The PDK used here is ASAP7 with modified .lib files: the timing, capacitance and power values were changed, while the .lef, .gds and wire RC files are unchanged. All results below are for the modified .lib, and differ from what the original PDK gives.

[src/rtl/oflow_mem_buffer_ctrl.sv]
// oflow_mem_buffer_ctrl
//
// Arbitrates one write port and one read port onto a single-access
// frame/offset feature buffer.
//
// Write side: each granted write stores a pair of features at two consecutive
// offsets (wr_ptr, wr_ptr+1) of the current frame. wr_full is raised once the
// last offset pair of the frame has been used. It stays raised until the next
// frame_start.
//
// Read side: a granted read either accesses the buffer, or, if the frame is
// older than the history window, is answered with an error. In both cases
// rd_valid pulses two cycles after the grant.
//
// Arbitration: a write wins a collision unless the read has already lost
// STARVE_LIMIT consecutive cycles. No grant is issued in a frame_start cycle.
//
// Buffer timing assumption: the buffer presents data_out_0/1 for the address
// registered on frame_num/offset_0/1 during the following cycle. That value is
// captured into rd_data_0/1 at the end of that cycle.
//
// Ports
//   clk, reset_N                    clock, asynchronous active-low reset
//   frame_start, cfg_history_frames new-frame pulse and history depth to apply
//   wr_req/wr_gnt, wr_data_0/1      write handshake and feature pair
//   wr_full                         no free offset pair left in current frame
//   rd_req/rd_gnt                   read handshake
//   rd_frame_num, rd_offset_0/1     read address
//   rd_valid, rd_err, rd_data_0/1   read response
//   cur_frame_num                   current frame number
//   frame_num, num_of_history_frames, data_in_0/1, offset_0/1, we
//                                   registered buffer-side request
//   data_out_0/1                    buffer read data

`ifndef DATA_WIDTH
`define DATA_WIDTH 32
`endif
`ifndef OFFSET_WIDTH
`define OFFSET_WIDTH 6
`endif
`ifndef TOTAL_FRAME_NUM_WIDTH
`define TOTAL_FRAME_NUM_WIDTH 8
`endif
`ifndef NUM_OF_HISTORY_FRAMES_WIDTH
`define NUM_OF_HISTORY_FRAMES_WIDTH 3
`endif

module oflow_mem_buffer_ctrl #(
  parameter int unsigned STARVE_LIMIT    = 4,
  parameter int unsigned DEFAULT_HISTORY = 5
) (
  input  logic                                     clk,
  input  logic                                     reset_N,
  input  logic                                     frame_start,
  input  logic [`NUM_OF_HISTORY_FRAMES_WIDTH-1:0]  cfg_history_frames,
  // write port
  input  logic                                     wr_req,
  output logic                                     wr_gnt,
  input  logic [`DATA_WIDTH-1:0]                   wr_data_0,
  input  logic [`DATA_WIDTH-1:0]                   wr_data_1,
  output logic                                     wr_full,
  // read port
  input  logic                                     rd_req,
  output logic                                     rd_gnt,
  input  logic [`TOTAL_FRAME_NUM_WIDTH-1:0]        rd_frame_num,
  input  logic [`OFFSET_WIDTH-1:0]                 rd_offset_0,
  input  logic [`OFFSET_WIDTH-1:0]                 rd_offset_1,
  output logic                                     rd_valid,
  output logic                                     rd_err,
  output logic [`DATA_WIDTH-1:0]                   rd_data_0,
  output logic [`DATA_WIDTH-1:0]                   rd_data_1,
  output logic [`TOTAL_FRAME_NUM_WIDTH-1:0]        cur_frame_num,
  // buffer side
  output logic [`TOTAL_FRAME_NUM_WIDTH-1:0]        frame_num,
  output logic [`NUM_OF_HISTORY_FRAMES_WIDTH-1:0]  num_of_history_frames,
  output logic [`DATA_WIDTH-1:0]                   data_in_0,
  output logic [`DATA_WIDTH-1:0]                   data_in_1,
  output logic [`OFFSET_WIDTH-1:0]                 offset_0,
  output logic [`OFFSET_WIDTH-1:0]                 offset_1,
  output logic                                     we,
  input  logic [`DATA_WIDTH-1:0]                   data_out_0,
  input  logic [`DATA_WIDTH-1:0]                   data_out_1
);

  localparam int unsigned DW  = `DATA_WIDTH;
  localparam int unsigned OW  = `OFFSET_WIDTH;
  localparam int unsigned TFW = `TOTAL_FRAME_NUM_WIDTH;
  localparam int unsigned NHW = `NUM_OF_HISTORY_FRAMES_WIDTH;
  // Wide enough to hold STARVE_LIMIT itself, never zero bits.
  localparam int unsigned SW  = $clog2(STARVE_LIMIT + 2);

  localparam logic [SW-1:0]  StarveMax = SW'(STARVE_LIMIT);
  localparam logic [OW-1:0]  LastPair  = {{(OW-1){1'b1}}, 1'b0};
  localparam logic [NHW-1:0] HistRst   = NHW'(DEFAULT_HISTORY);

  // --------------------------------------------------------------------------
  // State
  // --------------------------------------------------------------------------
  logic [TFW-1:0] cur_frame_q, cur_frame_d;
  logic [OW-1:0]  wr_ptr_q, wr_ptr_d;
  logic           wr_full_q, wr_full_d;
  logic [NHW-1:0] hist_q, hist_d;
  logic [SW-1:0]  starve_q, starve_d;

  logic [TFW-1:0] frame_num_q, frame_num_d;
  logic [OW-1:0]  offset_0_q, offset_0_d;
  logic [OW-1:0]  offset_1_q, offset_1_d;
  logic [DW-1:0]  data_in_0_q, data_in_0_d;
  logic [DW-1:0]  data_in_1_q, data_in_1_d;
  logic           we_q, we_d;

  // Read pipeline: stage 1 is the buffer access cycle, stage 2 the response.
  logic           rd_p1_q;
  logic           rd_p1_err_q, rd_p1_err_d;
  logic           rd_valid_q;
  logic           rd_err_q, rd_err_d;
  logic [DW-1:0]  rd_data_0_q, rd_data_0_d;
  logic [DW-1:0]  rd_data_1_q, rd_data_1_d;

  // --------------------------------------------------------------------------
  // Arbitration
  // --------------------------------------------------------------------------
  logic           wr_ok;
  logic           rd_ok;
  logic           rd_prio;
  logic [TFW-1:0] rd_age;
  logic           rd_stale;

  always_comb begin
    wr_ok    = wr_req & ~wr_full_q & ~frame_start;
    rd_ok    = rd_req & ~frame_start;
    rd_prio  = (starve_q == StarveMax);
    wr_gnt   = wr_ok & ~(rd_ok & rd_prio);
    rd_gnt   = rd_ok & ~wr_gnt;
    // Modular subtraction gives the correct age across frame-number wrap.
    rd_age   = cur_frame_q - rd_frame_num;
    rd_stale = (32'(rd_age) > 32'(hist_q));
  end

  // Starvation counter: counts lost cycles of a pending read, saturating.
  always_comb begin
    starve_d = '0;
    if (rd_req && !rd_gnt) begin
      starve_d = rd_prio ? starve_q : starve_q + SW'(1);
    end
  end

  // --------------------------------------------------------------------------
  // Frame and write-pointer bookkeeping
  // --------------------------------------------------------------------------
  always_comb begin
    cur_frame_d = cur_frame_q;
    wr_ptr_d    = wr_ptr_q;
    wr_full_d   = wr_full_q;
    hist_d      = hist_q;
    if (frame_start) begin
      cur_frame_d = cur_frame_q + TFW'(1);
      wr_ptr_d    = '0;
      wr_full_d   = 1'b0;
      hist_d      = cfg_history_frames;
    end else if (wr_gnt) begin
      wr_ptr_d  = wr_ptr_q + OW'(2);
      wr_full_d = (wr_ptr_q == LastPair);
    end
  end

  // --------------------------------------------------------------------------
  // Buffer-side request, registered one cycle after the grant
  // --------------------------------------------------------------------------
  always_comb begin
    we_d        = 1'b0;
    frame_num_d = frame_num_q;
    offset_0_d  = offset_0_q;
    offset_1_d  = offset_1_q;
    data_in_0_d = data_in_0_q;
    data_in_1_d = data_in_1_q;
    if (wr_gnt) begin
      we_d        = 1'b1;
      frame_num_d = cur_frame_q;
      offset_0_d  = wr_ptr_q;
      offset_1_d  = wr_ptr_q + OW'(1);
      data_in_0_d = wr_data_0;
      data_in_1_d = wr_data_1;
    end else if (rd_gnt && !rd_stale) begin
      // Stale reads leave the buffer bus untouched.
      frame_num_d = rd_frame_num;
      offset_0_d  = rd_offset_0;
      offset_1_d  = rd_offset_1;
    end
  end

  // --------------------------------------------------------------------------
  // Read response
  // --------------------------------------------------------------------------
  always_comb begin
    rd_p1_err_d = rd_gnt & rd_stale;
    rd_err_d    = rd_err_q;
    rd_data_0_d = rd_data_0_q;
    rd_data_1_d = rd_data_1_q;
    if (rd_p1_q) begin
      rd_err_d    = rd_p1_err_q;
      rd_data_0_d = rd_p1_err_q ? '0 : data_out_0;
      rd_data_1_d = rd_p1_err_q ? '0 : data_out_1;
    end
  end

  // --------------------------------------------------------------------------
  // Registers
  // --------------------------------------------------------------------------
  always_ff @(posedge clk or negedge reset_N) begin
    if (!reset_N) begin
      cur_frame_q <= '0;
      wr_ptr_q    <= '0;
      wr_full_q   <= 1'b0;
      hist_q      <= HistRst;
      starve_q    <= '0;
    end else begin
      cur_frame_q <= cur_frame_d;
      wr_ptr_q    <= wr_ptr_d;
      wr_full_q   <= wr_full_d;
      hist_q      <= hist_d;
      starve_q    <= starve_d;
    end
  end

  always_ff @(posedge clk or negedge reset_N) begin
    if (!reset_N) begin
      we_q        <= 1'b0;
      frame_num_q <= '0;
      offset_0_q  <= '0;
      offset_1_q  <= '0;
      data_in_0_q <= '0;
      data_in_1_q <= '0;
    end else begin
      we_q        <= we_d;
      frame_num_q <= frame_num_d;
      offset_0_q  <= offset_0_d;
      offset_1_q  <= offset_1_d;
      data_in_0_q <= data_in_0_d;
      data_in_1_q <= data_in_1_d;
    end
  end

  // Reset clears the pipeline, so an in-flight read never produces rd_valid.
  always_ff @(posedge clk or negedge reset_N) begin
    if (!reset_N) begin
      rd_p1_q     <= 1'b0;
      rd_p1_err_q <= 1'b0;
      rd_valid_q  <= 1'b0;
      rd_err_q    <= 1'b0;
      rd_data_0_q <= '0;
      rd_data_1_q <= '0;
    end else begin
      rd_p1_q     <= rd_gnt;
      rd_p1_err_q <= rd_p1_err_d;
      rd_valid_q  <= rd_p1_q;
      rd_err_q    <= rd_err_d;
      rd_data_0_q <= rd_data_0_d;
      rd_data_1_q <= rd_data_1_d;
    end
  end

  // --------------------------------------------------------------------------
  // Outputs
  // --------------------------------------------------------------------------
  assign wr_full               = wr_full_q;
  assign cur_frame_num         = cur_frame_q;
  assign num_of_history_frames = hist_q;
  assign frame_num             = frame_num_q;
  assign offset_0              = offset_0_q;
  assign offset_1              = offset_1_q;
  assign data_in_0             = data_in_0_q;
  assign data_in_1             = data_in_1_q;
  assign we                    = we_q;
  assign rd_valid              = rd_valid_q;
  assign rd_err                = rd_err_q;
  assign rd_data_0             = rd_data_0_q;
  assign rd_data_1             = rd_data_1_q;

endmodule
[config.mk]
export PLATFORM = asap7
export DESIGN_NAME = oflow_mem_buffer_ctrl
export DESIGN_NICKNAME = d
export VERILOG_FILES = /design/src/rtl/oflow_mem_buffer_ctrl.sv
export SDC_FILE = /design/constraint.sdc
export NUM_CORES = 1
export LEC_CHECK = 0
export ABC_AREA = 1
export BUFFER_PORTS_ARGS = -buffer_cell BUFx2_ASAP7_75t_R
export CAP_MARGIN = 10
export CORE_ASPECT_RATIO = 0.7
export CORE_MARGIN = 1
export CORE_UTILIZATION = 50
export CORNER = WC
export CTS_BUF_LIST = BUFx8_ASAP7_75t_R
export DETAILED_ROUTE_END_ITERATION = 8
export PLACE_DENSITY = 0.85
export SETUP_SLACK_MARGIN = 40.0
export SYNTH_ARGS = -nofsm -noshare
export SYNTH_HDL_FRONTEND = slang
export SYNTH_SLANG_ARGS = --single-unit
export WC_NLDM_LIB_FILES = /design/modified/asap7sc7p5t_AO_RVT_SS_nldm_211120.lib /design/modified/asap7sc7p5t_INVBUF_RVT_SS_nldm_220122.lib /design/modified/asap7sc7p5t_OA_RVT_SS_nldm_211120.lib /design/modified/asap7sc7p5t_SIMPLE_RVT_SS_nldm_211120.lib /design/modified/asap7sc7p5t_SEQ_RVT_SS_nldm_220123.lib
[constraint.sdc]
# times in ps, capacitances in fF
create_clock -name clk -period 1210 [get_ports clk]
set_input_delay 121 -clock clk [delete_from_list [all_inputs] [get_ports clk]]
set_output_delay 121 -clock clk [all_outputs]
set_load 0.5 [all_outputs]
[asap7_excerpts/config.mk]
# Some lines of asap7/config.mk
# The design's config.mk overrides what is set with ?=.
export DONT_USE_CELLS          = *x1p*_ASAP7* *xp*_ASAP7*
export DONT_USE_CELLS          += SDF* ICG*
export PLACE_DENSITY ?= 0.60
export MIN_ROUTING_LAYER       ?= M2
export MIN_CLK_ROUTING_LAYER   ?= M4
export MAX_ROUTING_LAYER       ?= M7
[asap7_excerpts/tech.lef]
# Some lines of asap7/lef/asap7_tech_1x_201209.lef
LAYER M2
  TYPE ROUTING ;
  DIRECTION HORIZONTAL ;
  WIDTH 0.018 ;
  PITCH 0.045 0.036 ;
END M2
LAYER M3
  TYPE ROUTING ;
  DIRECTION VERTICAL ;
  PITCH 0.036 ;
  WIDTH 0.018 ;
END M3
LAYER M4
  TYPE ROUTING ;
  DIRECTION HORIZONTAL ;
  PITCH 0.048 ;
  WIDTH 0.024 ;
END M4
LAYER M5
  TYPE ROUTING ;
  DIRECTION VERTICAL ;
  PITCH 0.048 ;
  WIDTH 0.024 ;
END M5
LAYER M6
  TYPE ROUTING ;
  DIRECTION HORIZONTAL ;
  PITCH 0.064 ;
  WIDTH 0.032 ;
END M6
LAYER M7
  TYPE ROUTING ;
  DIRECTION VERTICAL ;
  PITCH 0.064 ;
  WIDTH 0.032 ;
  TYPE ROUTING ;
  DIRECTION VERTICAL ;
END M7
# Some lines of asap7/lef/asap7sc7p5t_28_R_1x_220121a.lef
SITE asap7sc7p5t
  CLASS CORE ;
  SIZE 0.054 BY 0.270 ;
END asap7sc7p5t
[asap7_excerpts/setRC.tcl]
# Some lines of asap7/setRC.tcl
# kohm/um and fF/um, for estimates until the routed wires are extracted.
set_layer_rc -layer M2 -resistance 4.62311E-02 -capacitance 1.84542E-01
set_layer_rc -layer M3 -resistance 3.63251E-02 -capacitance 1.53955E-01
set_layer_rc -layer M4 -resistance 2.03083E-02 -capacitance 1.89434E-01
set_layer_rc -layer M5 -resistance 1.93005E-02 -capacitance 1.71593E-01
set_layer_rc -layer M6 -resistance 1.18619E-02 -capacitance 1.76146E-01
set_layer_rc -layer M7 -resistance 1.25311E-02 -capacitance 1.47030E-01
set_wire_rc -signal -resistance 3.23151E-02 -capacitance 1.73323E-01
set_wire_rc -clock -resistance 5.13971E-02 -capacitance 1.44549E-01
[asap7_excerpts/modified/cells.lib]
/* modified .lib (not the original values) */
/* Excerpt of the modified library that the flow read. Cells: for some kinds of gate, the type with
   the most total area after synthesis of run 1. It also covers part of the worst setup path after
   synthesis of run 1. Delay tables are given for some arcs of that path, cut to the rows and
   columns near its slews and loads. Of an arc's conditions, only those that set its delay on the
   path are kept. Further tables are examples, with their first few index points only. Units and
   nominal conditions, the same in each file, are given once. Everything else is left out. */
/* /design/modified/asap7sc7p5t_AO_RVT_SS_nldm_211120.lib (modified) */
library (asap7sc7p5t_AO_RVT_SS_nldm_211120) {
  delay_model : table_lookup;
  capacitive_load_unit (1,ff);
  leakage_power_unit : "1pW";
  time_unit : "1ps";
  voltage_unit : "1V";
  nom_voltage : 0.63;
  lu_table_template (delay_template_7x7_x1) {
    variable_1 : input_net_transition;
    variable_2 : total_output_net_capacitance;
  }
  power_lut_template (power_template_7x7_x1) {
    variable_1 : input_transition_time;
    variable_2 : total_output_net_capacitance;
  }
  cell (AO22x1_ASAP7_75t_R) {
    area : 0.13122;
    leakage_power () {
      value : 739.959;
    }
    pin (Y) {
      direction : output;
      function : "(A1 * A2) + (B1 * B2)";
      internal_power () {
        related_pin : "B2";
        when : "(!A1 * !A2 * B1)";
        rise_power (power_template_7x7_x1) {
          index_1 ("5, 10, 20");
          index_2 ("0.72, 1.44, 2.88");
          values ( \
            "0.0924503, 0.0958989, 0.0988842", \
            "0.0907041, 0.0939415, 0.0969752", \
            "0.0876752, 0.0904533, 0.093477" \
          );
        }
      }
    }
    pin (A1) {
      direction : input;
      capacitance : 0.364786;
    }
    pin (A2) {
      direction : input;
      capacitance : 0.399713;
    }
    pin (B1) {
      direction : input;
      capacitance : 0.388301;
    }
    pin (B2) {
      direction : input;
      capacitance : 0.41515;
    }
  }
  cell (AOI21x1_ASAP7_75t_R) {
    area : 0.11664;
    pin (Y) {
      direction : output;
      function : "(!A1 * !B) + (!A2 * !B)";
      timing () {
        related_pin : "A2";
        timing_sense : negative_unate;
        timing_type : combinational;
        cell_rise (delay_template_7x7_x1) {
          index_1 ("10, 20, 40, 80");
          index_2 ("0.36, 0.72, 1.44");
          values ( \
            "20.305, 23.7311, 30.4809", \
            "23.979, 27.4803, 34.2281", \
            "29.1435, 33.3495, 41.1679", \
            "36.0359, 41.2924, 51.04" \
          );
        }
      }
    }
    pin (A1) {
      direction : input;
      capacitance : 1.08092;
    }
    pin (A2) {
      direction : input;
      capacitance : 0.92962;
    }
    pin (B) {
      direction : input;
      capacitance : 1.11967;
    }
  }
}
/* /design/modified/asap7sc7p5t_INVBUF_RVT_SS_nldm_220122.lib (modified) */
library (asap7sc7p5t_INVBUF_RVT_SS_nldm_211120) {
  lu_table_template (delay_template_7x7_x1) {
    variable_1 : input_net_transition;
    variable_2 : total_output_net_capacitance;
  }
  power_lut_template (power_template_7x7_x1) {
    variable_1 : input_transition_time;
    variable_2 : total_output_net_capacitance;
  }
  cell (BUFx2_ASAP7_75t_R) {
    area : 0.0729;
    leakage_power () {
      value : 980.668;
    }
    pin (Y) {
      direction : output;
      function : "A";
    }
    pin (A) {
      direction : input;
      capacitance : 0.52676;
    }
  }
  cell (BUFx6f_ASAP7_75t_R) {
    area : 0.1458;
    pin (Y) {
      direction : output;
      function : "A";
      timing () {
        related_pin : "A";
        timing_sense : positive_unate;
        timing_type : combinational;
        cell_fall (delay_template_7x7_x1) {
          index_1 ("10, 20, 40, 80");
          index_2 ("2.88, 5.76");
          values ( \
            "26.0849, 29.5024", \
            "29.6724, 33.1583", \
            "36.7595, 40.2691", \
            "47.1953, 50.9688" \
          );
        }
      }
    }
    pin (A) {
      direction : input;
      capacitance : 1.16401;
    }
  }
  cell (INVx1_ASAP7_75t_R) {
    area : 0.04374;
    leakage_power () {
      value : 367.722;
    }
    pin (Y) {
      direction : output;
      function : "!A";
      timing () {
        related_pin : "A";
        timing_sense : negative_unate;
        timing_type : combinational;
        cell_fall (delay_template_7x7_x1) {
          index_1 ("80, 160");
          index_2 ("0.72, 1.44");
          values ( \
            "23.9824, 31.9324", \
            "32.4534, 43.4311" \
          );
        }
      }
      internal_power () {
        related_pin : "A";
        rise_power (power_template_7x7_x1) {
          index_1 ("5, 10, 20");
          index_2 ("0.72, 1.44, 2.88");
          values ( \
            "0.125601, 0.12754, 0.128918", \
            "0.12201, 0.124774, 0.126399", \
            "0.117896, 0.119807, 0.121843" \
          );
        }
      }
    }
    pin (A) {
      direction : input;
      capacitance : 0.763971;
    }
  }
}
/* /design/modified/asap7sc7p5t_OA_RVT_SS_nldm_211120.lib (modified) */
library (asap7sc7p5t_OA_RVT_SS_nldm_211120) {
  lu_table_template (delay_template_7x7_x1) {
    variable_1 : input_net_transition;
    variable_2 : total_output_net_capacitance;
  }
  cell (OAI21x1_ASAP7_75t_R) {
    area : 0.11664;
    leakage_power () {
      value : 1183.71;
    }
    pin (Y) {
      direction : output;
      function : "(!A1 * !A2) + (!B)";
      timing () {
        related_pin : "B";
        timing_sense : negative_unate;
        timing_type : combinational;
        when : "(!A1 * A2)";
        cell_rise (delay_template_7x7_x1) {
          index_1 ("10, 20, 40, 80");
          index_2 ("0.72, 1.44, 2.88");
          values ( \
            "15.5033, 19.2887, 26.7738", \
            "20.3468, 24.9527, 32.4086", \
            "26.8586, 33.2912, 43.2489", \
            "34.9173, 44.0307, 58.1965" \
          );
        }
      }
    }
    pin (A1) {
      direction : input;
      capacitance : 1.38812;
    }
    pin (A2) {
      direction : input;
      capacitance : 1.1804;
    }
    pin (B) {
      direction : input;
      capacitance : 1.57621;
    }
  }
}
/* /design/modified/asap7sc7p5t_SIMPLE_RVT_SS_nldm_211120.lib (modified) */
library (asap7sc7p5t_SIMPLE_RVT_SS_nldm_211120) {
  lu_table_template (delay_template_7x7_x1) {
    variable_1 : input_net_transition;
    variable_2 : total_output_net_capacitance;
  }
  cell (AND2x2_ASAP7_75t_R) {
    area : 0.08748;
    leakage_power () {
      value : 1468;
    }
    pin (Y) {
      direction : output;
      function : "(A * B)";
      timing () {
        related_pin : "A";
        timing_sense : positive_unate;
        timing_type : combinational;
        cell_rise (delay_template_7x7_x1) {
          index_1 ("5, 10, 20");
          index_2 ("1.44, 2.88");
          values ( \
            "43.3473, 52.039", \
            "45.5317, 54.2191", \
            "49.5446, 58.2049" \
          );
        }
      }
    }
    pin (A) {
      direction : input;
      capacitance : 0.545945;
    }
    pin (B) {
      direction : input;
      capacitance : 0.598273;
    }
  }
  cell (FAx1_ASAP7_75t_R) {
    area : 0.20412;
    leakage_power () {
      value : 1724.44;
    }
    pin (CON) {
      direction : output;
      function : "(!A * !B) + (!A * !CI) + (!B * !CI)";
    }
    pin (SN) {
      direction : output;
      function : "(A * B * !CI) + (A * !B * CI) + (!A * B * CI) + (!A * !B * !CI)";
    }
    pin (A) {
      direction : input;
      capacitance : 1.73186;
    }
    pin (B) {
      direction : input;
      capacitance : 1.89496;
    }
    pin (CI) {
      direction : input;
      capacitance : 1.43798;
    }
  }
  cell (MAJx2_ASAP7_75t_R) {
    area : 0.13122;
    pin (Y) {
      direction : output;
      function : "(A * B) + (A * C) + (B * C)";
      timing () {
        related_pin : "A";
        timing_sense : positive_unate;
        timing_type : combinational;
        when : "(B * !C)";
        cell_fall (delay_template_7x7_x1) {
          index_1 ("20, 40, 80");
          index_2 ("1.44, 2.88");
          values ( \
            "76.1336, 85.7271", \
            "87.0728, 96.5265", \
            "106.223, 116.042" \
          );
        }
      }
    }
    pin (A) {
      direction : input;
      capacitance : 0.572556;
    }
    pin (B) {
      direction : input;
      capacitance : 1.07762;
    }
    pin (C) {
      direction : input;
      capacitance : 0.9091;
    }
  }
  cell (NAND2x1_ASAP7_75t_R) {
    area : 0.08748;
    leakage_power () {
      value : 836.318;
    }
    pin (Y) {
      direction : output;
      function : "(!A) + (!B)";
    }
    pin (A) {
      direction : input;
      capacitance : 1.05438;
    }
    pin (B) {
      direction : input;
      capacitance : 1.05387;
    }
  }
  cell (NAND2x2_ASAP7_75t_R) {
    area : 0.1458;
    pin (Y) {
      direction : output;
      function : "(!A) + (!B)";
      timing () {
        related_pin : "A";
        timing_sense : negative_unate;
        timing_type : combinational;
        cell_rise (delay_template_7x7_x1) {
          index_1 ("80, 160");
          index_2 ("1.44, 2.88");
          values ( \
            "41.5792, 50.3174", \
            "56.5598, 68.4626" \
          );
        }
      }
    }
    pin (A) {
      direction : input;
      capacitance : 2.04199;
    }
    pin (B) {
      direction : input;
      capacitance : 2.17848;
    }
  }
  cell (NOR2x1_ASAP7_75t_R) {
    area : 0.08748;
    leakage_power () {
      value : 595.113;
    }
    pin (Y) {
      direction : output;
      function : "(!A * !B)";
      timing () {
        related_pin : "A";
        timing_sense : negative_unate;
        timing_type : combinational;
        cell_rise (delay_template_7x7_x1) {
          index_1 ("5, 10, 20");
          index_2 ("0.72, 1.44, 2.88");
          values ( \
            "17.0125, 22.6857, 33.9081", \
            "19.0037, 24.7189, 35.9874", \
            "22.4507, 28.2086, 39.5457" \
          );
        }
      }
    }
    pin (A) {
      direction : input;
      capacitance : 1.21286;
    }
    pin (B) {
      direction : input;
      capacitance : 1.23279;
    }
  }
  cell (OR2x2_ASAP7_75t_R) {
    area : 0.08748;
    leakage_power () {
      value : 806.19;
    }
    pin (Y) {
      direction : output;
      function : "(A) + (B)";
    }
    pin (A) {
      direction : input;
      capacitance : 0.534528;
    }
    pin (B) {
      direction : input;
      capacitance : 0.550108;
    }
  }
  cell (OR3x1_ASAP7_75t_R) {
    area : 0.08748;
    pin (Y) {
      direction : output;
      function : "(A) + (B) + (C)";
      timing () {
        related_pin : "C";
        timing_sense : positive_unate;
        timing_type : combinational;
        cell_fall (delay_template_7x7_x1) {
          index_1 ("20, 40, 80");
          index_2 ("0.72, 1.44, 2.88");
          values ( \
            "44.9011, 50.2565, 59.014", \
            "48.4627, 53.8116, 62.5393", \
            "54.1858, 59.7439, 68.684" \
          );
        }
      }
    }
    pin (A) {
      direction : input;
      capacitance : 0.620572;
    }
    pin (B) {
      direction : input;
      capacitance : 0.57732;
    }
    pin (C) {
      direction : input;
      capacitance : 0.577909;
    }
  }
  cell (TIEHIx1_ASAP7_75t_R) {
    area : 0.04374;
    leakage_power () {
      value : 0.496549;
    }
    pin (H) {
      direction : output;
      function : "1";
    }
  }
  cell (XOR2x2_ASAP7_75t_R) {
    area : 0.16038;
    leakage_power () {
      value : 1843.26;
    }
    pin (Y) {
      direction : output;
      function : "(A * !B) + (!A * B)";
      timing () {
        related_pin : "A";
        timing_sense : positive_unate;
        timing_type : combinational;
        when : "!B";
        cell_rise (delay_template_7x7_x1) {
          index_1 ("5, 10");
          index_2 ("1.44, 2.88");
          values ( \
            "56.0461, 66.4054", \
            "58.5174, 68.8545" \
          );
        }
      }
    }
    pin (A) {
      direction : input;
      capacitance : 1.21157;
    }
    pin (B) {
      direction : input;
      capacitance : 1.28865;
    }
  }
}
/* /design/modified/asap7sc7p5t_SEQ_RVT_SS_nldm_220123.lib (modified) */
library (asap7sc7p5t_SEQ_RVT_SS_nldm_220123) {
  lu_table_template (delay_template_7x7) {
    variable_1 : input_net_transition;
    variable_2 : total_output_net_capacitance;
  }
  power_lut_template (passive_power_template_7x1) {
    variable_1 : input_transition_time;
  }
  cell (DFFASRHQNx1_ASAP7_75t_R) {
    area : 0.37908;
    leakage_power () {
      value : 2963.25;
    }
    pin (QN) {
      direction : output;
      function : "IQN";
      timing () {
        related_pin : "CLK";
        timing_sense : non_unate;
        timing_type : rising_edge;
        cell_fall (delay_template_7x7) {
          index_1 ("5, 10");
          index_2 ("1.44, 2.88, 5.76, 11.52");
          values ( \
            "154.281, 178.698, 214.044, 270.229", \
            "157.469, 181.89, 217.212, 273.459" \
          );
        }
      }
    }
    pin (CLK) {
      direction : input;
      capacitance : 0.512099;
      internal_power () {
        when : "(!D * !RESETN * !SETN * !QN)";
        rise_power (passive_power_template_7x1) {
          index_1 ("5, 10");
          values ( \
            "0.305666, 0.303402" \
          );
        }
      }
    }
    pin (D) {
      direction : input;
      capacitance : 0.622817;
    }
    pin (RESETN) {
      direction : input;
      capacitance : 0.830749;
    }
    pin (SETN) {
      direction : input;
      capacitance : 1.21116;
    }
    ff (IQN,IQNN) {
      clear : "!SETN";
      clocked_on : "CLK";
      next_state : "!D";
      preset : "!RESETN";
    }
  }
}
(results with the modified .lib)
==> Word-level counts from Yosys, hierarchy flattened <==
Cells that the tools add are included.
{ "op_classes": {"n_addsub": 5, "n_reduce_logical": 6, "order_cmp": 1, "n_bitwise": 11, "muxes": 15, "eq_ne": 3} }
{ "ops": {"columns": ["op", "count"], "rows": [
  ["32-bit two-way mux", 2],
  ["6-bit two-way mux", 6],
  ["8-bit two-way mux", 2],
  ["8-bit by 1-bit adder with 8-bit output (second input constant)", 1],
  ["8-bit by 3-bit > comparator with 1-bit output", 1],
  ["8-bit subtractor", 1],
  ["1-bit bitwise AND", 7],
  ["6-bit by 1-bit adder with 6-bit output (second input constant)", 1],
  ["6-bit by 2-bit adder with 6-bit output (second input constant)", 1],
  ["6-bit == test (second input constant)", 1],
  ["3-bit two-way mux", 2],
  ["1-bit NOT", 4],
  ["2-bit nonzero test", 2],
  ["3-bit by 1-bit adder with 3-bit output (second input constant)", 1],
  ["3-bit == test (second input constant)", 1],
  ["1-bit two-way mux", 3],
  ["1-bit logical AND", 2],
  ["1-bit zero test", 2],
  ["2-bit != test (second input constant)", 1]
]} }
{ "totals": {"register_bits": 174, "input_bits": 156, "word_cells": 58} }

==> Logic depth before layout (Yosys ltp) <==
Gate-level depths: netlist of run 1.
{ "depth": {"depth_word": 10, "mapped_depth": 17} }

==> Worst setup path after synthesis of run 1 <==
No wires, ideal clock.
{ "synth_timing": {"path_kind": "register -> register", "from": "register cur_frame_q[0], in the netlist cur_frame_num[0]", "to": "register frame_num_q[0], in the netlist frame_num[0]", "arrival_ps": 887.1, "stages_incl_launch_ff": 15, "required_ps": 1143.5, "path_buffers": 2, "setup_slack_ps": 256.3, "path_cell_list": "DFFASRHQNx1 > NAND2x2 > FAx1 > INVx1 > MAJx2 > OAI21x1 > NAND2x1 > AOI21x1 > NAND2x1 > OR3x1 > BUFx6f > NAND2x2 > BUFx12f > NAND2x2 > NAND2x2"} }
{ "synth_between": {"elab_chain_cells": 5} }
{ "synth_rtl": {"columns": ["item", "line_no", "rtl"], "rows": [
  ["from (decl)", "99", "logic [TFW-1:0] cur_frame_q, cur_frame_d;"],
  ["from (signal assigned)", "218", "cur_frame_q <= cur_frame_d;"],
  ["8-bit subtractor", "136", "rd_age = cur_frame_q - rd_frame_num;"],
  ["8-bit by 3-bit > comparator with 1-bit output", "137", "rd_stale = (32'(rd_age) > 32'(hist_q));"],
  ["1-bit zero test", "184", "end else if (rd_gnt && !rd_stale) begin"],
  ["1-bit logical AND", "184", null],
  ["2-bit nonzero test (no source line)", null, null],
  ["to (signal assigned)", "236", "frame_num_q <= frame_num_d;"],
  ["to (decl)", "105", "logic [TFW-1:0] frame_num_q, frame_num_d;"]
]} }
Parallel ways exist; a longest one is shown, timed or not.
A chain may end at the register's enable or synchronous reset.

==> Final worst setup path of run 1 <==
{ "layout_timing": {"from": "register cur_frame_q[0], in the netlist cur_frame_num[0]", "to": "register offset_1_q[5], in the netlist offset_1[5]"} }
{ "layout_between": {"elab_chain_cells": 5} }
{ "layout_rtl": {"columns": ["item", "line_no", "rtl"], "rows": [
  ["8-bit subtractor", "136", null],
  ["8-bit by 3-bit > comparator with 1-bit output", "137", null],
  ["1-bit zero test", "184", null],
  ["1-bit logical AND", "184", null],
  ["2-bit nonzero test (no source line)", null, null],
  ["to (signal assigned)", "238", "offset_1_q <= offset_1_d;"],
  ["to (decl)", "107", "logic [OW-1:0] offset_1_q, offset_1_d;"]
]} }
Every way passes these cells.

==> Cells and area after synthesis of run 1, for the excerpt's cell types <==
{ "synth_cell_usage": {"columns": ["cell", "count", "area_um2"], "rows": [
  ["DFFASRHQNx1", 173, 65.581],
  ["AO22x1", 64, 8.398],
  ["INVx1", 188, 8.223],
  ["NOR2x1", 77, 6.736],
  ["NAND2x1", 50, 4.374],
  ["NAND2x2", 30, 4.374],
  ["BUFx2", 34, 2.479],
  ["OR2x2", 13, 1.137],
  ["XOR2x2", 7, 1.123],
  ["AOI21x1", 9, 1.050],
  ["AND2x2", 11, 0.962],
  ["OR3x1", 9, 0.787],
  ["BUFx6f", 3, 0.437],
  ["OAI21x1", 3, 0.350],
  ["FAx1", 1, 0.204],
  ["MAJx2", 1, 0.131],
  ["TIEHIx1", 1, 0.044],
  ["other types (15)", 142, 14.784],
  ["total", 816, 121.174]
]} }

==> Slew, load and delay along the worst setup path after synthesis of run 1 <==
No wires, ideal clock.
{ "synth_path_start": {"path_kind": "register -> register", "launch_clock_arrival_ps": 0.0} }
{ "synth_arcs": {"columns": ["cell", "pins", "edges", "input_slew_ps", "fanout", "load_cap_fF", "cell_delay_ps", "out_arrival_ps"], "rows": [
  ["DFFASRHQNx1", "CLK->QN", "rise->fall", 0.0, 4, 5.32, 205.4, 205.4],
  ["NAND2x2", "A->Y", "fall->rise", 142.5, 2, 2.20, 59.2, 264.6],
  ["FAx1", "CI->CON", "rise->fall", 65.5, 3, 2.13, 92.7, 357.3],
  ["FAx1", "CON->SN", "fall->rise", 115.6, 1, 0.76, 73.2, 430.5],
  ["INVx1", "A->Y", "rise->fall", 108.2, 1, 0.57, 25.1, 455.6],
  ["MAJx2", "A->Y", "fall->fall", 28.3, 1, 1.58, 81.6, 537.2],
  ["OAI21x1", "B->Y", "fall->rise", 39.5, 1, 1.05, 29.6, 566.8],
  ["NAND2x1", "B->Y", "rise->fall", 51.1, 1, 0.93, 23.7, 590.5],
  ["AOI21x1", "A2->Y", "fall->rise", 26.4, 1, 1.05, 32.6, 623.2],
  ["NAND2x1", "A->Y", "rise->fall", 41.4, 2, 1.31, 25.2, 648.4],
  ["OR3x1", "C->Y", "fall->fall", 25.8, 1, 1.16, 49.2, 697.6],
  ["BUFx6f", "A->Y", "fall->fall", 22.7, 4, 3.93, 31.9, 729.5],
  ["NAND2x2", "B->Y", "fall->rise", 14.5, 10, 11.75, 57.0, 786.5],
  ["BUFx12f", "A->Y", "rise->rise", 110.6, 10, 21.78, 59.4, 845.8],
  ["NAND2x2", "B->Y", "rise->fall", 37.4, 1, 2.18, 22.8, 868.6],
  ["NAND2x2", "B->Y", "fall->rise", 24.9, 1, 0.62, 18.6, 887.1]
]} }
{ "synth_capture": {"arrival_ps": 887.1, "required_ps": 1143.5, "setup_slack_ps": 256.3} }

(results with the modified .lib)
==> summary.md, run 1 <==
| Metric | Value |
|---|---|
| Area leader, netlist | `DFFASRHQNx1` |
| Max_cap viols | `0` |
| Via count | `around 8900` |
| Crit end category | `flip-flop` |
| FP Rows | `47` |
| Crit share post-route | `between 80% and 90%` |
| Sum Neg Setup Slack | `0 ps` |
| M3 wire len | `1.187 mm` |
| XOR/XNOR Fraction of Synth Area | `1.191%` |
| Mapped Area | `121.2 um^2` |
| Leading post-synthesis cells by cell area | `DFFASRHQNx1, AO22x1, INVx1` |
| Avg Cell Area, Syn | `0.1485 um^2` |
| Arrival @ worst endpoint | `around 1100 ps` |
| WS Path Type | `reg2reg` |
| Post-route ant nets | `0` |
| Hpwl dp | `2.202 mm` |
| Worst r2r src | `cur_frame_num[0]` |
| # diodes | `0` |
| Status | `complete, no violations` |
| Die area | `309.6 um^2` |
| Post-synthesis sequential area ratio | `54.12%` |
| Synthesis warning total | `1` |
| Clock network power share | `between 20% and 30%` |
| Core area | `around 240 um^2` |
| Share of post-route cells with drive strength above 1 | `between 30% and 40%` |
| R2R depth | `13` |
| Iteration-0 DRC Markers | `250` |
| Worst-path maximum fanout | `13` |
| Minimum clock period | `between 1000 and 1500 ps` |
| Crit-path slowest cell | `DFFASRHQNx1` |
| Seq cells post-synth | `roughly 170` |
| CP most frequent cell | `NAND2x1` |
| Routed wl M4 | `around 500 um` |
| Worst slack at placement | `about 170 ps` |
| Power Dens Cells | `between 3000 and 4000 nW/um^2` |
| Fin. Hold Viols | `0` |
| CTS clk-pin slew, worst paths | `about 32 ps` |
| Overall Global Routing Usage | `approximately 11%` |
| R2R Setup Slk | `166 ps` |
| Fill cell count | `1194` |
| Simple-gate share of the synthesized area | `a little under 20%` |
| Register area | `roughly 66 um^2` |
| WP data required | `between 1000 and 1500 ps` |
| Nets | `between 1000 and 1500` |
| RSZ-0062 raised after global routing | `false` |
| Synthesis-to-layout area growth | `29.29%` |
| Post-CTS sizing | `0` |
| Slew @ Worst Pin | `around 280 ps` |
| Hold-fix buffers at CTS | `0` |
| Grt total ovfl | `0` |
| Port Buf Inserts | `320` |
| Drt total wl | `~2.8 mm` |
| Final GP Congestion | `around 0.56` |
| Clock skew | `approximately 8.0 ps` |
| Post-synthesis compound-gate area fraction | `~15%` |
| I/O pins | `~320` |
| CP cell instances | `NAND2x2, FAx1, INVx1, MAJx2, OAI21x1, NAND2x1, AOI21x1, NAND2x1, OR3x1, NAND2x2, BUFx5, NAND2x1, NAND2x1` |
| Yosys top cell area share | `~54%` |
| Cell internal pwr | `about 0.33 mW` |
| Setup WS post-layout | `165.8 ps` |
| Fin. max-slew vios | `0` |
| Leak | `804.4 nW` |
| Combinational share of power | `between 30% and 40%` |
| Adder-cell share of the synthesized area | `less than 1%` |
| DRT M2 WL | `953 um` |
| Worst setup SP type | `flip-flop` |
| H-tree depth | `4` |
| TritonRoute pass-1 iters | `4` |
| CTS tree | `done` |
| CTS Root Cell | `BUFx8` |
| Setup violators final | `0` |
| Largest net degree at the start of global routing | `just over 80` |
| Die height | `around 15 um` |
| Initial Util | `about half` |
| Sw Pwr | `around 0.14 mW` |
| Largest family of logic cells by synthesized area | `simple AND/OR/NAND/NOR gates` |
| Post-synth cell types | `32` |
| # DRC | `0` |
| Design area | `156.7 um^2` |
| Skew-Pair Late Insertion Delay | `between 90 and 100 ps` |
| Worst min-delay path class | `in2async` |
| Worst vdd ir | `~1.4 mV` |
| TritonCTS Buffers | `17` |
| Area post-placement | `152.2 um^2` |
| Post-CTS setup buffers | `0` |
| Drt via density | `6.345` |
| Clock sinks | `173` |
| Clk buf depth | `2` |
| Post-Synthesis Cells | `around 820` |
| Number of global-route vias before repair | `just over 8000` |
| Largest stage delay on the critical path | `between 200 and 250 ps` |
| Area occupied by multi-input gates | `approximately 43 um^2` |
| First-pass GRT wire length | `roughly 4.4 mm` |
| Fmax achieved | `~0.96 GHz` |
| RR Endpoint | `offset_1[5]` |
| Part of the power in registers | `between 40% and 50%` |
| Drt wl/cell | `2.006 um` |
| Switching share of power | `30.31%` |
| Die width | `20.61 um` |
| Slew headroom | `about an eighth` |
[synth_stat cells]
master	count
INVx1	188
DFFASRHQNx1	173
AO21x1	89
NOR2x1	77
AO22x1	64
NAND2x1	50
BUFx2	34
NAND2x2	30
NAND3x1	22
OR2x2	13
AND2x2	11
AOI21x1	9
OR3x1	9
AND3x1	7
XOR2x2	7
INVx2	4
BUFx6f	3
OA21x2	3
OAI21x1	3
OR2x6	3
BUFx3	2
BUFx4f	2
INVx3	2
NOR2x2	2
XNOR2x2	2
AND2x4	1
BUFx12f	1
FAx1	1
MAJx2	1
OA211x2	1
OR4x1	1
TIEHIx1	1
[worst max path at each step]
| stage | start | end | slack (ps) | cells past startpoint |
|---|---|---|---|---|
| floorplan | cur_frame_num[0] | frame_num[0] | 256 | 14 |
| global placement | cur_frame_num[0] | offset_1[5] | 194 | 13 |
| detailed placement | cur_frame_num[0] | offset_1[5] | 173 | 13 |
| CTS | cur_frame_num[0] | offset_1[5] | 167 | 13 |
| global route | cur_frame_num[0] | offset_1[5] | 127 | 13 |
| finish | cur_frame_num[0] | offset_1[5] | 166 | 13 |
[metal layers]
| metal | vias up | track usage, % | share of wire [%] |
|---|---|---|---|
| M1 | 3281 | - | - |
| M2 | 4682 | 25.89 | 34 |
| M3 | 771 | 19.40 | 42 |
| M4 | 159 | 6.358 | 18 |
| M5 | 2 | 3.861 | 5.9 |
| M6 | 0 | 0 | 0 |
| M7 | - | 0 | 0 |
[final cells by class]
cell class              instances  area share [%]
clock buffers                  17           1.899
clock inverters                15          0.9772
inverters                     194           5.491
multi-input cells             406           27.68
flip-flops and latches        173           41.86
well taps                      94           1.750
tie cells                     173           4.830
repair buffers                330           15.51
[kinds of logic (layout without fill, tap and decap cells)]
family          after synthesis  after routing
flops                       173            173
simple gates                226            226
other cells                   1            173
fa+ha+maj                     2              2
xor+xnor                      9              9
buf+inv                     236            556
compound gates              169            169
[sequential cells by signal, indices dropped and copies added (netlist names), 3 cells and up]
name                   count
starve_q                   3
num_of_history_frames      3
offset_1                   6
rd_data_0                 32
data_in_1                 32
cur_frame_num              8
wr_ptr_q                   5
rd_data_1                 32
frame_num                  8
data_in_0                 32
offset_0                   6
[worst max-delay path, delay by kind of cell, from the launching register on]
kind / cells / cell delay (ps)
compound gates: 2 / 63
fa+ha+maj: 2 / 256
buf+inv: 2 / 121
flops: 1 / 230
simple gates: 7 / 307
[through the flow]
step                      hold slack, ps  std cells  power (mW)  utilization [%]
final                              7.586       1402      0.4748            66.46
after global routing              0.4450       1402      0.4891            66.46
after floorplan                    47.31        988      0.3144                -
after CTS                          11.02       1402      0.4764            66.46
after global placement             132.1       1370      0.3600            64.55
after detailed placement           131.5       1370      0.3624            64.55
[cells in the final DEF (no fill, tap or decap), drive strengths merged]
cell type  synthesis  layout
AND2              12      12
AND3               7       7
AO21              89      89
AO22              64      64
AOI21              9       9
BUF               42     347
CKINVDC            0       1
DFFASRHQN        173     173
FA                 1       1
INV              194     208
MAJ                1       1
NAND2             80      80
NAND3             22      22
NOR2              79      79
OA21               3       3
OA211              1       1
OAI21              3       3
OR2               16      16
OR3                9       9
OR4                1       1
TIEHI              1     173
XNOR2              2       2
XOR2               7       7
[power by group through the flow]
| stage | clock network, mW | logic (mW) | registers [mW] |
|---|---|---|---|
| after detailed placement | 0 | 0.153 | 0.209 |
| after global routing | 0.121 | 0.161 | 0.207 |
| after global placement | 0 | 0.151 | 0.209 |
| final | 0.116 | 0.153 | 0.206 |
| after CTS | 0.117 | 0.153 | 0.206 |
| after floorplan | 0 | 0.108 | 0.206 |
Note: power is estimated with default switching activity, not from simulation.
==> inputs of run 2 (changes only) <==
--- a/config.mk
+++ b/config.mk
@@ -10,12 +10,14 @@
 export CAP_MARGIN = 10
 export CORE_ASPECT_RATIO = 0.7
 export CORE_MARGIN = 1
-export CORE_UTILIZATION = 50
+export CORE_UTILIZATION = 48
 export CORNER = WC
 export CTS_BUF_LIST = BUFx8_ASAP7_75t_R
 export DETAILED_ROUTE_END_ITERATION = 8
 export PLACE_DENSITY = 0.85
+export RECOVER_POWER = 50
 export SETUP_SLACK_MARGIN = 40.0
+export SLEW_MARGIN = 5
 export SYNTH_ARGS = -nofsm -noshare
 export SYNTH_HDL_FRONTEND = slang
 export SYNTH_SLANG_ARGS = --single-unit
==> constraint.sdc (replaced) <==
# times in ps, capacitances in fF
create_clock -name clk -period 850 [get_ports clk]
set_input_delay 85 -clock clk [delete_from_list [all_inputs] [get_ports clk]]
set_output_delay 85 -clock clk [all_outputs]
set_load 0.5 [all_outputs]
(results with the modified .lib)
==> run 2 against run 1 <==
Net effect:
- the flow now finishes with violations (max-slew violations)
- die area increased by 3.7%
- via count grew 1.1%
- register-to-register slack got worse by 160 ps
- core utilization fell by 1.6 points
- first-iteration DRC count fell by 44%
- final cell count grew 1.9%
- largest power group unchanged
==> summary.md, run 2 (synthesis results as in run 1) <==
| Metric | Value |
|---|---|
| WS Path Type | `reg2reg` |
| I/O pins | `~320` |
| RSZ-0062 raised after global routing | `true` |
| CTS tree | `done` |
| Hpwl dp | `2.139 mm` |
| # diodes | `0` |
| CTS clk-pin slew, worst paths | `31 ps` |
| First-pass GRT wire length | `4.264 mm` |
| Crit end category | `flip-flop` |
| RR Endpoint | `offset_1[0]` |
| Design area | `159.3 um^2` |
| Post-route ant nets | `0` |
| WHS Path Cells | `2` |
| Hold path startpoint | `data_out_1[8]` |
| Max_cap viols | `0` |
| Overall Power | `0.6864 mW` |
| R2R depth | `13` |
| Failing checks | `max-slew violations` |
| Arrival @ worst endpoint | `just under 900 ps` |
| Fmax achieved | `approximately 1.2 GHz` |
| H-tree depth | `4` |
| Die area | `about 320 um^2` |
| Largest net degree at the start of global routing | `85` |
| Worst-path maximum fanout | `13` |
| Most frequent cells in the layout | `BUFx2, INVx1, DFFASRHQNx1, TIEHIx1, AO21x1` |
| Skew-Pair Late Insertion Delay | `between 90 and 100 ps` |
| Clock sinks | `about 170` |
| Number of global-route vias before repair | `between 8000 and 9000` |
| Port Buf Inserts | `320` |
| Drt via density | `6.292` |
| TritonCTS Buffers | `17` |
| Drt total wl | `between 2 and 3 mm` |
| Core area | `between 200 and 250 um^2` |
| Fill cell count | `between 1000 and 1500` |
| CTS Root Cell | `BUFx8` |
| Area post-placement | `~150 um^2` |
| Crit share post-route | `~100%` |
| Drt wl/cell | `roughly 1.9 um` |
| Final GP Congestion | `roughly 0.58` |
| Clk buf depth | `2` |
| Setup violators final | `0` |
| Worst r2r src | `cur_frame_num[1]` |
| Status | `complete, but fails checks` |
| Nets | `~1500` |
| Iteration-0 DRC Markers | `between 100 and 150` |
| Synthesis-to-layout area growth | `31.50%` |
| Die height | `15.29 um` |
| Worst setup SP type | `flip-flop` |
| Largest stage delay on the critical path | `169 ps` |
| Overall Global Routing Usage | `between 10% and 20%` |
| Share of post-route cells with drive strength above 1 | `35.18%` |
| Crit-path slowest cell | `DFFASRHQNx1` |
| FP Rows | `48` |
| Slew headroom | `-118.8%` |
| CP most frequent cell | `NAND2x1` |
| Initial Util | `between 40 and 50%` |
| Worst setup path end | `offset_1[0]` |
| Fin. max-slew vios | `~150` |
| WP data required | `approximately 900 ps` |
| Worst min-delay path class | `in2reg` |
| Via count | `roughly 9000` |
| Crit. Startpoint | `cur_frame_num[1]` |
| Clock skew | `between 7 and 8 ps` |
| WHS | `between 10 and 15 ps` |
| TritonRoute pass-1 iters | `4` |
| Minimum clock period | `between 800 and 900 ps` |
| CP cell instances | `INVx1, FAx1, INVx1, MAJx2, OAI21x1, NAND2x1, AOI21x1, NAND2x1, OR3x2, NAND2x2, BUFx12f, NAND2x1, NAND2x1` |
| Worst vdd ir | `between 1.5 and 2 mV` |
| R2R Setup Slk | `between 1.5 and 2 ps` |
| Slew @ Worst Pin | `700.2 ps` |
| Commonest non-fill, non-tap cell in the layout | `BUFx2` |
| Fin. Hold Viols | `0` |
| Leak | `between 800 and 900 nW` |
| Grt total ovfl | `0` |
| Die width | `approximately 21 um` |
| # DRC | `0` |
| Power Dens Cells | `around 4300 nW/um^2` |
==> run 2: timing repair <==
item | in CTS | in global routing
resized for setup | 6 | 1
setup endpoints to repair | 20 | 20
setup buffers | 7 | 5
pin swaps | 9 | 5
endpoints found under the hold margin | 80 | 6
cloned | 0 | 0
hold buffers | 1 | 1
==> run 2: routing by layer <==
layer	share of wire, %	track usage, %	wire length [um]
M4	17	5.638	484
M5	6.5	3.816	182
M2	33	23.72	925
M7	0	0	0
M6	0	0	0
M3	43	19.06	1188
==> run 2: worst min-delay path by stage <==
stage	endpoint	slack (ps)
detailed placement	data_in_0[11]	99
CTS	data_in_0[11]	5
finish	rd_data_1[8]	12
floorplan	num_of_history_frames[0]	11
global route	rd_data_1[2]	5
global placement	data_in_0[11]	99
==> run 2: where the power goes <==
part | total, mW | internal, mW | switching [mW]
logic | 0.232 | 0.127 | 0.104
registers | 0.289 | 0.270 | 0.0188
clock network | 0.166 | 0.0873 | 0.0783
==> run 2: worst max-delay path, delay by kind of cell (launching register included) <==
| family | cells | cell delay (ps) |
|---|---|---|
| AOI/OAI and AO/OA | 2 | 63 |
| adders and majority gates | 2 | 229 |
| buffers and inverters | 3 | 124 |
| DFF | 1 | 169 |
| and+or+nand+nor | 6 | 201 |
==> run 2: per-stage QoR <==
step / utilization, % / instances / TNS [ps] / setup WS, ps
6_report: 64.87 / 1429 / 0 / 1.694
5_1_grt: 64.87 / 1429 / -556.0 / -32.11
4_1_cts: 64.73 / 1423 / 0 / 3.129
3_5_place_dp: 62.42 / 1384 / -523.2 / -36.96
3_3_place_gp: 62.42 / 1384 / -435.3 / -31.53
2_1_floorplan: - / 988 / -1495 / -96.92
==> run 2: cell type report <==
class / instances / area, um^2 / share of cell area (%)
Tap cell: 96 / 2.799 / 1.757
Timing Repair Buffer: 356 / 26.83 / 16.84
Inverter: 194 / 8.602 / 5.398
Multi-Input combinational cell: 406 / 43.43 / 27.26
Clock inverter: 12 / 1.210 / 0.7594
Tie cell: 173 / 7.567 / 4.749
Sequential cell: 173 / 65.58 / 41.16
Clock buffer: 19 / 3.324 / 2.086
==> inputs of run 3 (changes only) <==
--- a/config.mk
+++ b/config.mk
@@ -5,7 +5,6 @@
 export SDC_FILE = /design/constraint.sdc
 export NUM_CORES = 1
 export LEC_CHECK = 0
-export ABC_AREA = 1
 export BUFFER_PORTS_ARGS = -buffer_cell BUFx2_ASAP7_75t_R
 export CAP_MARGIN = 10
 export CORE_ASPECT_RATIO = 0.7
(results with the modified .lib)
==> run 3 against run 2 <==
Net effect:
- the run ends with max-slew violations, negative setup slack unresolved
- die area fell by 1.6%
- combinational power rose by 8%
- final cell count fell by 0.21%
- core utilization fell by 0.94 points
- synthesized cell count rose by 1.3%
- critical endpoint is now frame_num[5]
==> summary.md, run 3 <==
| Metric | Value |
|---|---|
| CTS Root Cell | `BUFx8` |
| Fraction of registers with async set/reset | `between 90% and 100%` |
| Synthesis-to-layout area growth | `30.83%` |
| Drt via density | `roughly 6.6` |
| Skew-Pair Late Insertion Delay | `roughly 97 ps` |
| # DRC | `0` |
| Port Buf Inserts | `320` |
| Hold path startpoint | `rd_req` |
| WHS | `approximately 19 ps` |
| Hold endpoint | `starve_q[0]` |
| Grt total ovfl | `0` |
| Drt wl/cell | `about 2.0 um` |
| Post-Synthesis Cells | `about 830` |
| Die height | `15.17 um` |
| M3 wire len | `roughly 1.2 mm` |
| Adder-cell share of the synthesized area | `0.5023%` |
| XOR/XNOR Fraction of Synth Area | `between 2 and 3%` |
| WP data required | `slightly above 900 ps` |
| Sum Neg Setup Slack | `-1954 ps` |
| Top-count cell post-synth | `DFFASRHQNx1` |
| RR Endpoint | `frame_num[5]` |
| Worst min-delay path class | `in2reg` |
| Arrival @ worst endpoint | `between 1000 and 1500 ps` |
| Clk buf depth | `2` |
| Main synth FF type | `DFFASRHQNx1` |
| RSZ-0062 raised after global routing | `true` |
| Design area | `155.7 um^2` |
| Die width | `~21 um` |
| Number of global-route vias before repair | `approximately 8500` |
| Max_cap viols | `0` |
| Clock sinks | `173` |
| Failing checks | `max-slew violations, negative setup slack` |
| Slew @ Worst Pin | `between 600 and 700 ps` |
| Final GP Congestion | `around 0.6` |
| Worst setup SP type | `flip-flop` |
| Avg Cell Area, Syn | `~0.14 um^2` |
| Overall Power | `~0.70 mW` |
| Fin. Hold Viols | `0` |
| Worst r2r src | `cur_frame_num[0]` |
| # diodes | `0` |
| Largest family of logic cells by synthesized area | `compound AO/OA/AOI/OAI gates` |
| Clock skew | `between 8 and 9 ps` |
| Hpwl dp | `roughly 2.2 mm` |
| Worst vdd ir | `between 1.5 and 2 mV` |
| Most frequent cells in the layout | `BUFx2, INVx1, DFFASRHQNx1, TIEHIx1, AO21x1` |
| Status | `complete, but fails checks` |
| Area post-placement | `about 150 um^2` |
| Post-synthesis sequential area ratio | `55.11%` |
| Initial Util | `around 50%` |
| TritonRoute pass-1 iters | `3` |
| Iteration-0 DRC Markers | `about 250` |
| H-tree depth | `4` |
| Mapped Area | `119.0 um^2` |
| Fin cells | `approximately 1400` |
| Leak | `~900 nW` |
| Post-route ant nets | `0` |
| Final Core Density | `a little under two thirds` |
| WHS Path Cells | `2` |
| DRT M2 WL | `about 950 um` |
| Leading post-synthesis cells by cell area | `DFFASRHQNx1, AO21x1, INVx1` |
| CTS clk-pin slew, worst paths | `between 30 and 40 ps` |
| Nets | `~1500` |
| Synthesis warning total | `1` |
| Crit share post-route | `112.1%` |
| Minimum clock period | `roughly 950 ps` |
| Seq cells post-synth | `~170` |
| Routed wl M4 | `487 um` |
| Setup violators final | `21` |
| CTS tree | `done` |
| Overall Global Routing Usage | `between 10% and 20%` |
| Via count | `9384` |
| Share of post-route cells with drive strength above 1 | `between 30% and 40%` |
| Fmax achieved | `1.050 GHz` |
| Simple-gate share of the synthesized area | `15.22%` |
| Area leader, netlist | `DFFASRHQNx1` |
| Drt total wl | `around 2.9 mm` |
| FP Rows | `48` |
| Die area | `roughly 320 um^2` |
| Core area | `243.5 um^2` |
| R2R Setup Slk | `-103 ps` |
| Post-synthesis compound-gate area fraction | `between 15 and 20%` |
| Yosys top cell area share | `between 50% and 60%` |
| Worst slack at placement | `-128.2 ps` |
| Fin. max-slew vios | `between 100 and 150` |
| Setup WS post-layout | `-102.8 ps` |
| Post-synth cell types | `33` |
| Crit end category | `flip-flop` |
| Largest net degree at the start of global routing | `111` |
| WS Path Type | `reg2reg` |
| Synth cell count leaders | `DFFASRHQNx1, INVx1, AO21x1, AND2x2, AND3x1` |
| Dpl cells | `between 1000 and 1500` |
| R2R depth | `12` |
| Power Dens Cells | `4524 nW/um^2` |
| Worst-path maximum fanout | `11` |
| I/O pins | `between 300 and 400` |
| First-pass GRT wire length | `between 4 and 5 mm` |
| TritonCTS Buffers | `17` |
| Commonest non-fill, non-tap cell in the layout | `BUFx2` |
| Slew headroom | `-98.46%` |
==> run 3: cell count changes after synthesis, sizes merged, moves of 22 or more <==
| cell | change |
|---|---|
| NOR2 | -72 |
| AND2 | +69 |
| INV | -22 |
| AO21 | +62 |
| AND3 | +61 |
| NAND2 | -55 |
| AO22 | -63 |
==> run 3: critical path: stages (launching register included) <==
cell         delay (ps)
DFFASRHQNx1         166
NAND2x1              35
FAx1                 67
BUFx3                49
BUFx3                29
XNOR2x1              59
XNOR2x2             114
AO21x1               53
AO221x1              79
OR5x1                99
OA21x2               81
BUFx6f               42
OA22x2               62
==> run 3: repair_timing <==
action                                  4_1_cts  5_1_grt
resized for setup                             3        0
hold endpoints to repair                     65        0
setup buffers                                 2        1
endpoints found under the setup margin       21       21
pin swaps                                     9        2
hold buffers                                  3        0
==> run 3: how the worst max path moves through the flow <==
stage	start	endpoint
floorplan	cur_frame_num[1]	offset_0[2]
global placement	cur_frame_num[0]	frame_num[1]
detailed placement	cur_frame_num[0]	frame_num[0]
CTS	cur_frame_num[0]	frame_num[5]
global route	cur_frame_num[0]	frame_num[7]
finish	cur_frame_num[0]	frame_num[5]
==> run 3: cell type report <==
class | instances | area, um^2
repair buffers | 354 | 26.40
tie cells | 173 | 7.567
fillers | 1223 | 87.86
well taps | 96 | 2.799
inverters | 172 | 7.582
clock buffers | 18 | 3.149
flip-flops and latches | 173 | 65.58
clock inverters | 13 | 0.9185
multi-input cells | 427 | 41.68
==> run 3: kinds of logic after synthesis <==
kind of cell / Yosys count
compound gates: 196
simple gates: 205
fa+ha+maj: 4
buf+inv: 226
flops: 173
other cells: 1
xor+xnor: 22
==> run 3: power breakdown <==
group	switching, mW	leakage [nW]	internal, mW
clock network	0.0755	37.7	0.0821
registers	0.0165	295	0.280
logic	0.101	559	0.148
total	0.193	892	0.510
==> run 3: layer usage <==
metal / up-vias / part of all wire (%) / GRT usage [%]
M7: - / 0 / 0
M5: 0 / 7.6 / 4.837
M3: 881 / 42 / 19.15
M2: 4914 / 33 / 25.57
M1: 3395 / - / -
M6: 0 / 0 / 0
M4: 194 / 17 / 4.663
